===== src/rtl/muldiv_unit.sv =====
// muldiv_unit: iterative RISC-V M-extension multiply/divide unit.
//   Multiplies use one shift-add step per cycle, divides use one restoring
//   step per cycle on operand magnitudes; signs are reapplied at the end.
//   Divide-by-zero and signed overflow are resolved in a single cycle.
// Ports:
//   clk            rising-edge clock
//   reset          asynchronous active-low reset
//   Start          request, accepted only while Busy=0
//   Op[2:0]        funct3: MUL MULH MULHSU MULHU DIV DIVU REM REMU
//   Word           32-bit W-variant select (meaningful only when BIT_COUNT=64)
//   OpA, OpB       multiplicand/dividend, multiplier/divisor
//   Flush          abort of the in-flight operation
//   Busy           operation in flight
//   Done           one-cycle pulse, Result valid
//   Result         operation result, held until the next completion
module muldiv_unit #(
  parameter int BIT_COUNT = 32
) (
  input  logic                 clk,
  input  logic                 reset,
  input  logic                 Start,
  input  logic [2:0]           Op,
  input  logic                 Word,
  input  logic [BIT_COUNT-1:0] OpA,
  input  logic [BIT_COUNT-1:0] OpB,
  input  logic                 Flush,
  output logic                 Busy,
  output logic                 Done,
  output logic [BIT_COUNT-1:0] Result
);

  localparam int W  = BIT_COUNT;
  localparam int CW = 7;

  if (BIT_COUNT != 32 && BIT_COUNT != 64) begin : g_bad_width
    $error("muldiv_unit: BIT_COUNT must be 32 or 64");
  end

  typedef enum logic [1:0] {IDLE, RUN, FINISH} state_t;

  function automatic logic [W-1:0] sext32(input logic [31:0] x);
    logic [W-1:0] y;
    y       = '0;
    y[31:0] = x;
    for (int i = 32; i < W; i++) y[i] = x[31];
    return y;
  endfunction

  function automatic logic [W-1:0] zext32(input logic [31:0] x);
    logic [W-1:0] y;
    y       = '0;
    y[31:0] = x;
    return y;
  endfunction

  // W-variant results are the low 32 bits sign-extended to the full width.
  function automatic logic [W-1:0] word_fix(input logic wd, input logic [W-1:0] x);
    return wd ? sext32(x[31:0]) : x;
  endfunction

  state_t          state_q, state_d;
  logic [CW-1:0]   cnt_q, cnt_d;
  logic            busy_q, busy_d;
  logic            done_q, done_d;
  logic [W-1:0]    result_q, result_d;
  logic            load;

  // Operation context latched at acceptance.
  logic [2:0]      op_q;
  logic            word_q;
  logic            neg_q;     // product / quotient must be negated
  logic            rneg_q;    // remainder must be negated

  // Multiply datapath.
  logic [2*W-1:0]  acc_q, mcand_q;
  logic [W-1:0]    mplier_q;
  // Divide datapath.
  logic [W-1:0]    rem_q, quo_q, dsr_q;

  // Operand preparation for a Start in IDLE.
  logic            word_eff, a_sgn_op, b_sgn_op, a_neg, b_neg;
  logic            div_zero, div_ovf;
  logic [W-1:0]    a_ext, b_ext, a_mag, b_mag, min_neg, special_res;
  logic [CW-1:0]   n_val;

  always_comb begin
    // Word is meaningless for the high-half multiplies.
    word_eff = (W == 64) && Word && (Op[2] || (Op[1:0] == 2'b00));
    a_sgn_op = (Op == 3'b001) || (Op == 3'b010) || (Op == 3'b100) || (Op == 3'b110);
    b_sgn_op = (Op == 3'b001) || (Op == 3'b100) || (Op == 3'b110);
    a_ext    = word_eff ? (a_sgn_op ? sext32(OpA[31:0]) : zext32(OpA[31:0])) : OpA;
    b_ext    = word_eff ? (b_sgn_op ? sext32(OpB[31:0]) : zext32(OpB[31:0])) : OpB;
    a_neg    = a_sgn_op && a_ext[W-1];
    b_neg    = b_sgn_op && b_ext[W-1];
    a_mag    = a_neg ? (~a_ext + 1'b1) : a_ext;
    b_mag    = b_neg ? (~b_ext + 1'b1) : b_ext;
    n_val    = word_eff ? CW'(32) : CW'(W);
    min_neg  = word_eff ? sext32(32'h8000_0000) : {1'b1, {(W-1){1'b0}}};
    div_zero = Op[2] && (b_ext == '0);
    div_ovf  = Op[2] && !Op[0] && (a_ext == min_neg) && (b_ext == '1);
    if (div_zero) special_res = Op[1] ? a_ext : '1;
    else          special_res = Op[1] ? '0 : a_ext;
    special_res = word_fix(word_eff, special_res);
  end

  // One iteration of each algorithm, plus the signed/word-adjusted result
  // that becomes visible when the final iteration completes.
  logic [2*W-1:0]  acc_nx, prod;
  logic [W:0]      rem_sh, rem_sub;
  logic [W-1:0]    rem_nx, quo_nx, quo_s, rem_s, raw, fin;
  logic            qbit;

  always_comb begin
    acc_nx  = mplier_q[0] ? (acc_q + mcand_q) : acc_q;
    rem_sh  = {rem_q, quo_q[W-1]};
    rem_sub = rem_sh - {1'b0, dsr_q};
    qbit    = (rem_sh >= {1'b0, dsr_q});
    rem_nx  = qbit ? rem_sub[W-1:0] : rem_sh[W-1:0];
    quo_nx  = {quo_q[W-2:0], qbit};
    prod    = neg_q ? (~acc_nx + 1'b1) : acc_nx;
    quo_s   = neg_q ? (~quo_nx + 1'b1) : quo_nx;
    rem_s   = rneg_q ? (~rem_nx + 1'b1) : rem_nx;
    if (op_q[2])               raw = op_q[1] ? rem_s : quo_s;
    else if (op_q[1:0] == 2'b00) raw = prod[W-1:0];
    else                       raw = prod[2*W-1:W];
    fin     = word_fix(word_q, raw);
  end

  always_comb begin
    state_d  = state_q;
    cnt_d    = cnt_q;
    result_d = result_q;
    load     = 1'b0;
    case (state_q)
      IDLE: begin
        if (Start && !Flush) begin
          load = 1'b1;
          if (div_zero || div_ovf) begin
            state_d  = FINISH;
            result_d = special_res;
          end else begin
            state_d = RUN;
            cnt_d   = n_val - CW'(1);
          end
        end
      end
      RUN: begin
        if (Flush) begin
          state_d = IDLE;
        end else if (cnt_q == '0) begin
          state_d  = FINISH;
          result_d = fin;
        end else begin
          cnt_d = cnt_q - CW'(1);
        end
      end
      FINISH:  state_d = IDLE;
      default: state_d = IDLE;
    endcase
    busy_d = (state_d != IDLE);
    done_d = (state_d == FINISH);
  end

  always_ff @(posedge clk or negedge reset) begin
    if (!reset) begin
      state_q  <= IDLE;
      cnt_q    <= '0;
      busy_q   <= 1'b0;
      done_q   <= 1'b0;
      result_q <= '0;
    end else begin
      state_q  <= state_d;
      cnt_q    <= cnt_d;
      busy_q   <= busy_d;
      done_q   <= done_d;
      result_q <= result_d;
    end
  end

  // Datapath registers carry no reset; they are always loaded before use.
  always_ff @(posedge clk) begin
    if (load) begin
      op_q     <= Op;
      word_q   <= word_eff;
      neg_q    <= a_neg ^ b_neg;
      rneg_q   <= a_neg;
      acc_q    <= '0;
      mcand_q  <= {{W{1'b0}}, a_mag};
      mplier_q <= b_mag;
      rem_q    <= '0;
      // Left-align the dividend so the first step sees its top bit for N=32 too.
      quo_q    <= word_eff ? (a_mag << (W - 32)) : a_mag;
      dsr_q    <= b_mag;
    end else if (state_q == RUN) begin
      acc_q    <= acc_nx;
      mcand_q  <= mcand_q << 1;
      mplier_q <= mplier_q >> 1;
      rem_q    <= rem_nx;
      quo_q    <= quo_nx;
    end
  end

  assign Busy   = busy_q;
  assign Done   = done_q;
  assign Result = result_q;

endmodule

===== config.mk =====
export PLATFORM = asap7
export DESIGN_NAME = muldiv_unit
export DESIGN_NICKNAME = d
export VERILOG_FILES = /design/src/rtl/muldiv_unit.sv
export SDC_FILE = /design/constraint.sdc
export NUM_CORES = 1
export LEC_CHECK = 0
export BUFFER_PORTS_ARGS = -buffer_cell BUFx2_ASAP7_75t_R
export CAP_MARGIN = 20
export CORE_MARGIN = 1
export CORE_UTILIZATION = 60
export CORNER = TC
export CTS_CLUSTER_SIZE = 30
export DETAILED_ROUTE_END_ITERATION = 10
export PLACE_DENSITY = 0.79
export SETUP_SLACK_MARGIN = 20.0
export SLEW_MARGIN = 15
export SYNTH_ARGS = -nofsm -noshare
export SYNTH_HDL_FRONTEND = slang
export SYNTH_SLANG_ARGS = --single-unit

===== constraint.sdc =====
# times in ps, capacitances in fF
create_clock -name clk -period 1370 [get_ports clk]
set_input_delay 68.5 -clock clk [delete_from_list [all_inputs] [get_ports clk]]
set_output_delay 68.5 -clock clk [all_outputs]
set_load 1 [all_outputs]

==> results of run 1 <==
[repair_timing]
action,CTS,global route
setup endpoints to repair,0,0
hold endpoints to repair,1,0
hold buffers,1,0
gates resized for setup,0,0
[cells by family (layout without fill, tap and decap cells)]
family,count (synthesis),after routing
simple gates,1448,1448
fa+ha+maj,40,40
buf+inv,502,381
compound gates,1254,1254
other cells,1,42
xor+xnor,344,344
flops,303,303
[layer usage]
layer	GRT usage (%)	wire, um	up-vias
M1	-	-	13800
M2	37.0	4090	21000
M7	0	0	-
M4	6.05	2060	265
M3	33.5	6090	3012
M6	0.417	49	2
M5	2.31	291	24
[stage by stage]
| stage | utilization, % | instance area [um^2] |
|---|---|---|
| finish | 61.4 | 468 |
| global route | 61.4 | 468 |
| detailed placement | 60.2 | 460 |
| CTS | 61.3 | 468 |
| floorplan | - | 463 |
| global placement | 60.2 | 460 |
[flip-flops by register name (all words and copies together), names as in the netlist, 7 cells and up]
signal,flops
acc_q,64
mcand_q,64
Result,32
dsr_q,32
mplier_q,32
quo_q,32
rem_q,32
cnt_q,7
[worst register-to-register path, delay by kind of cell, from the launching register on]
family | cells | stage delay [ps]
AOI/OAI and AO/OA | 7 | 253
xor gates and xnor gates | 2 | 77
DFF | 1 | 71
and+or+nand+nor | 7 | 440
[power by group]
part           leakage, uW  switching [uW]  internal, uW
Combinational        0.331             688           638
Sequential          0.0662             137           367
Clock               0.0113             104           106
[final cells by class]
type,count,area (um^2)
multi-input combinational,3086,339
sequential,303,92.1
tie,42,1.84
fill,4174,294
inverter,216,9.48
clock buffer,27,6.78
timing repair buffer,131,10.9
clock inverter,7,1.15
tap,256,7.46
[cell usage in the layout, fill, tap and decap left out, types with 23 or more instances in the layout]
cell | Yosys | final
AO21x1 | 383 | 383
AND2x2 | 276 | 276
DFFHQNx1 | 261 | 259
OR3x1 | 233 | 233
AND3x1 | 231 | 231
XNOR2x2 | 217 | 217
INVx1 | 215 | 214
NAND2x1 | 213 | 213
OA21x2 | 197 | 197
OAI21x1 | 194 | 194
AND4x1 | 129 | 129
XOR2x2 | 125 | 125
AOI21x1 | 123 | 123
NOR2x1 | 108 | 108
BUFx2 | 273 | 108
OA211x2 | 94 | 94
OR2x2 | 92 | 92
OR4x1 | 61 | 61
AO221x1 | 53 | 53
DFFASRHQNx1 | 42 | 42
TIEHIx1 | 1 | 42
AND5x1 | 38 | 38
MAJx2 | 38 | 38
AOI211x1 | 36 | 36
AO32x1 | 36 | 36
OAI22x1 | 29 | 29
AOI22x1 | 26 | 26
NOR3x1 | 23 | 23
[worst max-delay path by stage]
stage	end	slack, ps
floorplan	Result[27]	684
global placement	Result[31]	531
detailed placement	Result[31]	525
CTS	Result[31]	516
global route	Result[31]	486
finish	Result[31]	501
==> impl_metrics.env, run 1 <==
export IMPL_cts_path_max_buffers=3
export IMPL_grt_first_pass_wirelength_um=18300
export IMPL_max_slew_worst_pin_slew_ps=261
export IMPL_die_area_um2=884
export IMPL_final_min_clock_period_ps=869
export IMPL_r2r_slack_ps=501
export IMPL_routed_wl_um=12600
export IMPL_clock_root_buffer="BUFx8"
export IMPL_rows=102
export IMPL_area_growth_pct=1.51
export IMPL_cp_end_kind="register"
export IMPL_ys_seq_area_share_pct=19.9
export IMPL_antenna_left=0
export IMPL_clock_skew_ps=14.9
export IMPL_max_cap_viol_count=0
export IMPL_drv_slew=0
export IMPL_cts_tree="done"
export IMPL_synth_area_top_cells="DFFHQNx1 16%, XNOR2x2 7.5%, AO21x1 7.3%, AND2x2 5.2%, OAI21x1 4.9%"
export IMPL_hold_violations=0
export IMPL_cp_start_kind="register"
export IMPL_yosysMostFrequentCell="AO21x1"
export IMPL_cp_top_family="simple AND/OR/NAND/NOR gates"
export IMPL_grt_setup_unrepaired="false"
export IMPL_boundaryPins=106
export IMPL_r2r_cells=16
export IMPL_power_leakage_uw=0.409
export IMPL_synth_area_per_cell_um2=0.119
export IMPL_drc=0
export IMPL_cp_depth=16
export IMPL_grt_usage_pct=16.3
export IMPL_dpl_hpwl_um=9670
export IMPL_synth_cell_types=47
export IMPL_cp_max_fo=19
export IMPL_synth_common_cells="383 x AO21x1, 276 x AND2x2, 273 x BUFx2"
export IMPL_power_per_cell_area_nw_per_um2=4350
export IMPL_cts_buffers=19
export IMPL_yosys_area_share_simple_pct=29.3
export IMPL_place_gp_congestion=0.660
export IMPL_portBuffers=104
export IMPL_fin_cells=4068
export IMPL_path_cells="XNOR2x2 -> AND2x2 -> AO32x1 -> AO221x1 -> AOI221x1 -> NAND2x1 -> AND2x2 -> OA21x2 -> AND5x1 -> AND3x1 -> AND5x1 -> AO21x1 -> XNOR2x2 -> OA21x2 -> OR3x1 -> AOI22x1"
export IMPL_cts_setup_buffers=0
export IMPL_antenna_cells=0
export IMPL_cp_buffers_inverters=0
export IMPL_place_inst=4031
export IMPL_drive_above_1_share_pct=33.2
export IMPL_r2r_end="Result[31]"
export IMPL_worstPathArrival_ps=936
export IMPL_grt_pass1_vias=31600
export IMPL_synth_comb_area_leader="compound AO/OA/AOI/OAI gates"
export IMPL_synth_area_um2=462
export IMPL_r2r_start="rem_q[18]"
export IMPL_setup_viol=0
export IMPL_synth_seq_cells=303
export IMPL_finalPower_uw=2040
export IMPL_synth_top_area_share_pct=16.5
export IMPL_min_delay_start="OpA[0]"
export IMPL_synth_ff_type="DFFHQNx1"
export IMPL_hp_class="in2reg"
export IMPL_peakVddDrop_v=0.00179
export IMPL_slowest_delay_ps=126
export IMPL_max_freq_ghz=1.15
export IMPL_min_period_over_period_pct=63.4
export IMPL_core_area_um2=763
export IMPL_final_setup_tns_ps=0
export IMPL_viasPerCell=9.35
export IMPL_status="complete, no violations"
export IMPL_required_ps=1437
export IMPL_cts_sinks=303
export IMPL_holdPathEnd="mcand_q[0]"
export IMPL_cts_max_level=1
export IMPL_grt_max_degree=107
export IMPL_drtIter0Drc=981
export IMPL_wl_per_cell_um=3.09
export IMPL_slowest_stage="NAND2x1"
export IMPL_synth_compound_area_share_pct=31.0
export IMPL_synthCells=3892
export IMPL_clock_latency_ps=100
export IMPL_pre_cts_ws_ps=525
export IMPL_critPathLaunch="rem_q[18]"
export IMPL_clk_pin_slew_ps=24
export IMPL_die_w_um=29.7
export IMPL_yosysWarnings=1
export IMPL_fin_ws_ps=501
export IMPL_holdPathStages=2
export IMPL_synth_fa_ha_area_share_pct=1.17
export IMPL_start_util_pct=60.5
export IMPL_whs_ps=8.86
export IMPL_dr_pass1_iters=4
export IMPL_async_flop_share_pct=13.9
export IMPL_max_slew_margin_pct=18.3
export IMPL_die_h_um=29.7
export IMPL_synth_area_leader_cell="DFFHQNx1"
export IMPL_grt_ovfl_total=0
export IMPL_yosys_area_share_xor_xnor_pct=12.0
export IMPL_via_count=38000
export IMPL_num_nets_final=3873
export IMPL_crit_type="reg2reg"
(Power assumes the default switching activity.)
==> inputs of run 2 (changes only) <==
- CORE_UTILIZATION: 60 -> 58
- PLACE_DENSITY: 0.79 -> 0.8
- clock period: 1370 -> 760 ps (I/O delays scaled with it)
==> impl_metrics.env, run 2 (synthesized netlist as in run 1, its figures left out) <==
export IMPL_setup_viol=0
export IMPL_violations="hold timing"
export IMPL_power_leakage_uw=0.425
export IMPL_wl_m3_um=5900
export IMPL_grt_ovfl_total=0
export IMPL_start_util_pct=58.4
export IMPL_place_gp_congestion=0.673
export IMPL_mostFrequentLayoutCells="382 x AO21x1, 276 x AND2x2, 259 x DFFHQNx1, 233 x OR3x1, 231 x AND3x1"
export IMPL_antenna_left=0
export IMPL_layout_commonest_cell="AO21x1"
export IMPL_grt_usage_pct=16.3
export IMPL_slowest_stage="DFFHQNx1"
export IMPL_portBuffers=104
export IMPL_drive_above_1_share_pct=35.4
export IMPL_dpl_hpwl_um=9900
export IMPL_final_setup_tns_ps=0
export IMPL_place_inst=4107
export IMPL_cts_path_max_buffers=3
export IMPL_hold_violations=4
export IMPL_status="finished, violations left"
export IMPL_drv_slew=0
export IMPL_grt_first_pass_wirelength_um=18600
export IMPL_nFillCells=4221
export IMPL_cp_start_kind="register"
export IMPL_power_per_cell_area_nw_per_um2=7890
export IMPL_drt_m2_wl_um=4160
export IMPL_reg_top3="acc_q: 64 flops, mcand_q: 64 flops"
export IMPL_hp_class="in2async"
export IMPL_boundaryPins=106
export IMPL_cts_tree="done"
export IMPL_viasPerCell=9.29
export IMPL_grt_max_degree=131
export IMPL_cp_end_kind="register"
export IMPL_min_period_over_period_pct=96.2
export IMPL_rows=104
export IMPL_die_h_um=30.2
export IMPL_drc=0
export IMPL_whs_ps=-2.56
export IMPL_path_cells="XOR2x2 -> AND3x1 -> AO32x1 -> AND3x1 -> OAI21x1 -> NAND3x1 -> AOI221x1 -> NAND3x1 -> NOR2x1 -> AND5x1 -> AO21x1 -> OA211x2 -> XNOR2x1 -> OA211x2 -> OR3x1 -> AOI22x1"
export IMPL_regArea_um2=92.1
export IMPL_cts_buffers=20
export IMPL_area_growth_pct=4.02
export IMPL_multiInputGateArea_um2=339
export IMPL_antenna_cells=0
export IMPL_drtIter0Drc=1043
export IMPL_r2r_slack_ps=29
export IMPL_grt_setup_unrepaired="false"
export IMPL_fin_cells=4203
export IMPL_core_area_um2=790
export IMPL_cts_max_level=1
export IMPL_slowest_delay_ps=75
export IMPL_worstPathArrival_ps=810
export IMPL_die_w_um=30.2
export IMPL_dr_pass1_iters=7
export IMPL_grt_pass1_vias=32200
export IMPL_die_area_um2=913
export IMPL_max_slew_worst_pin_slew_ps=273
export IMPL_required_ps=838
export IMPL_clock_root_buffer="BUFx8"
export IMPL_crit_type="reg2reg"
export IMPL_via_count=39100
export IMPL_final_min_clock_period_ps=731
export IMPL_cp_buffers_inverters=0
export IMPL_wl_per_cell_um=3.05
export IMPL_num_nets_final=4002
export IMPL_cp_top_family="simple AND/OR/NAND/NOR gates"
export IMPL_routed_wl_um=12800
export IMPL_clock_latency_ps=102
export IMPL_max_slew_margin_pct=14.6
export IMPL_wl_m4_um=2350
export IMPL_clock_skew_ps=15.9
export IMPL_peakVddDrop_v=0.00343
export IMPL_cts_sinks=303
export IMPL_cp_max_fo=9
export IMPL_max_freq_ghz=1.37
export IMPL_max_cap_viol_count=0
export IMPL_clk_pin_slew_ps=18
run 2: cell types whose count changed in the layout (fill, tap and decap cells not counted), sizes merged:
cell	change
AO221	+1
BUF	+129
CKINVDC	-1
INV	+1
run 2: final timing paths:
check,start,endpoint,cells past startpoint
min,reset,cnt_q[1],3
max in group asynchronous,reset,Result[2],3
min in group clk,OpB[27],mplier_q[27],4
min reg2reg,mplier_q[31],mplier_q[31],1
max reg2reg,mcand_q[5],Result[31],16
max,mcand_q[5],Result[31],16
run 2: tightest hold or removal path: stages:
cell	delay, ps
BUFx2	13
BUFx2	16
BUFx2	76
run 2: metal layers:
metal	track usage (%)	vias up	part of all wire, %
M7	0	-	0
M6	0.277	0	0.17
M5	3.19	13	3.1
M4	5.41	296	18
M3	31.6	3812	46
M2	39.1	20900	32
M1	-	14000	-
run 2: power by group:
group / internal, uW / total, uW / switching [uW]
registers: 662 / 854 / 192
clock network: 223 / 419 / 196
logic: 1210 / 2520 / 1310
total: 2090 / 3790 / 1700
run 2: through the flow:
stage	setup slack (ps)	instance area [um^2]	utilization, %	hold slack [ps]	total power, uW
2_1_floorplan	73.9	463	-	16.8	3000
3_3_place_gp	39.7	467	59.1	51.9	3310
3_5_place_dp	34.0	467	59.1	52.0	3330
4_1_cts	26.9	479	60.7	0.0357	3740
5_1_grt	22.5	480	60.8	0.728	3880
6_report	28.5	480	60.8	-2.56	3790
run 2: final cells by class:
type,count,share of cell area [%]
Timing Repair Buffer,258,4.41
Multi-Input combinational cell,3087,70.6
Tie cell,42,0.383
Clock buffer,29,1.62
Tap cell,261,1.59
Clock inverter,7,0.225
Sequential cell,303,19.2
Inverter,216,1.97
run 2: what timing repair did:
action	CTS	global route
gates resized for setup	0	2
endpoints found under the setup margin	0	13
setup buffers	0	4
hold buffers	54	1
endpoints found under the hold margin	116	1
==> inputs of run 3 (changes only) <==
- ABC_AREA: not set -> 1
- ABC_CLOCK_PERIOD_IN_PS: not set -> 760
==> impl_metrics.env, run 3 <==
export IMPL_status="complete, no violations"
export IMPL_min_period_over_period_pct=87.4
export IMPL_dpl_hpwl_um=10700
export IMPL_cp_max_fo=27
export IMPL_yosysWarnings=1
export IMPL_viasPerCell=8.16
export IMPL_cts_path_max_buffers=3
export IMPL_boundaryPins=106
export IMPL_place_inst=4793
export IMPL_grt_setup_unrepaired="false"
export IMPL_power_leakage_uw=0.426
export IMPL_hp_class="in2reg"
export IMPL_antenna_cells=0
export IMPL_clock_latency_ps=103
export IMPL_ys_seq_area_share_pct=18.1
export IMPL_synth_seq_cells=303
export IMPL_via_count=40200
export IMPL_drv_slew=0
export IMPL_cts_tree="done"
export IMPL_num_nets_final=4710
export IMPL_die_w_um=31.6
export IMPL_synth_common_cells="623 x NOR2x1, 617 x INVx1, 512 x NAND2x1"
export IMPL_grt_pass1_vias=35300
export IMPL_synth_area_leader_cell="DFFHQNx1"
export IMPL_whs_ps=1.56
export IMPL_synth_area_per_cell_um2=0.111
export IMPL_core_area_um2=869
export IMPL_grt_ovfl_total=0
export IMPL_fin_cells=4923
export IMPL_max_cap_viol_count=0
export IMPL_grt_max_degree=92
export IMPL_drc=0
export IMPL_cts_setup_buffers=0
export IMPL_antenna_left=0
export IMPL_cp_start_kind="register"
export IMPL_hold_violations=0
export IMPL_final_setup_tns_ps=0
export IMPL_reg_top3="acc_q: 64 flops, mcand_q: 64 flops"
export IMPL_die_h_um=31.6
export IMPL_synth_top_area_share_pct=15.0
export IMPL_synth_area_um2=507
export IMPL_required_ps=840
export IMPL_area_growth_pct=3.20
export IMPL_grt_first_pass_wirelength_um=19800
export IMPL_start_util_pct=58.3
export IMPL_synth_ff_type="DFFHQNx1"
export IMPL_mostFrequentLayoutCells="623 x NOR2x1, 610 x INVx1, 512 x NAND2x1, 458 x AOI21x1, 454 x OAI21x1"
export IMPL_max_slew_margin_pct=10.8
export IMPL_clk_pin_slew_ps=18
export IMPL_synth_area_top_cells="DFFHQNx1 15%, NOR2x1 11%, AOI21x1 11%, OAI21x1 10%, NAND2x1 8.8%"
export IMPL_max_freq_ghz=1.51
export IMPL_crit_type="reg2reg"
export IMPL_wl_per_cell_um=2.72
export IMPL_drive_above_1_share_pct=18.0
export IMPL_async_flop_share_pct=13.9
export IMPL_nFillCells=4662
export IMPL_peakVddDrop_v=0.00290
export IMPL_synth_cell_types=50
export IMPL_rows=109
export IMPL_cp_end_kind="register"
export IMPL_cts_sinks=303
export IMPL_dr_pass1_iters=6
export IMPL_die_area_um2=997
export IMPL_grt_usage_pct=15.7
export IMPL_place_gp_congestion=0.684
export IMPL_layout_commonest_cell="NOR2x1"
export IMPL_drtIter0Drc=688
export IMPL_clock_skew_ps=14.8
export IMPL_max_slew_worst_pin_slew_ps=286
export IMPL_power_per_cell_area_nw_per_um2=7700
export IMPL_clock_root_buffer="BUFx8"
export IMPL_worstPathArrival_ps=744
export IMPL_final_min_clock_period_ps=664
export IMPL_portBuffers=104
export IMPL_synthCells=4582
export IMPL_cts_max_level=1
export IMPL_setup_viol=0
export IMPL_yosysMostFrequentCell="NOR2x1"
export IMPL_routed_wl_um=13400
export IMPL_cts_buffers=20
==> run 3: cell count changes in the layout (fill, tap and decap cells not counted), moves of 105 or more <==
cell	before	now
INVx1	214	610
OR3x1	233	56
NAND2x1	213	512
AND2x2	276	140
AND4x1	128	22
OAI21x1	194	454
AO21x1	382	277
XNOR2x2	217	94
AOI21x1	123	458
OA21x2	197	76
NOR2x1	108	623
==> run 3: metal layers <==
metal  routed length (um)  track usage [%]
M3                   6880             34.6
M6                      2                0
M5                    577             4.08
M7                     28            0.289
M2                   4210             33.9
M4                   1670             3.18
==> run 3: power breakdown <==
part	leakage, uW	internal (uW)	switching, uW
sequential	0.0656	628	201
clock	0.0119	192	200
combinational	0.348	1040	1770
==> run 3: worst paths after layout <==
kind                              start            to  slack (ps)  cells after the start
max                            rem_q[1]    Result[21]          96                     21
min                             OpA[17]    Result[17]           2                      5
max reg2reg                    rem_q[1]    Result[21]          96                     21
min reg2reg                mplier_q[13]  mplier_q[13]          53                      1
max in group asynchronous         reset     Result[5]         692                      4
min in group asynchronous         reset    Result[25]          19                      4
==> run 3: what timing repair did <==
item,CTS,global route
hold buffers,92,2
gates resized for setup,0,0
hold endpoints to repair,150,2
==> run 3: per-stage QoR <==
stage	instance area, um^2	util [%]	power, uW	setup slack, ps
detailed placement	508	58.4	3600	110
global route	523	60.2	4160	80.0
CTS	523	60.2	4000	110
floorplan	509	-	3350	196
global placement	508	58.4	3580	118
finish	523	60.2	4030	96.0
==> run 3: area by class of cell <==
cell class                      count  area, um^2  share of cell area, %
Clock buffer                       25        6.60                   1.26
Tap cell                          273        7.96                   1.52
Clock inverter                     11        2.13                  0.407
Sequential cell                   303        92.1                   17.6
Inverter                          632        28.2                   5.38
Timing Repair Buffer              230        17.6                   3.37
Multi-Input combinational cell   3407         367                   70.1
Tie cell                           42        1.84                  0.351
==> run 3: worst max-delay path: stages (launching register included) <==
cell and delay [ps]:
DFFHQNx1 75, INVx1 35, NAND2x2 21, INVx1 16, AOI21x1 20, OAI21x1 29
AOI21x1 25, OAI21x1 28, NOR2x2 19, BUFx3 57, NAND2x1 31, OAI21x1 28
INVx1 27, NAND2x1 17, OR3x1 32, OAI21x1 41, NAND2x1 25, AOI21x1 19
OAI21x1 24, AOI21x1 20, OAI21x1 23, AOI21x1 15
==> run 3: logic make-up (layout without fill, tap and decap cells) <==
logic type	after synthesis	count (layout)	synth area share, %
other cells	1	42	0.00862
xor+xnor	260	260	8.23
compound gates	1482	1482	33.0
buf+inv	871	898	9.49
fa+ha+maj	11	11	0.313
flops	303	303	18.1
simple gates	1654	1654	30.8
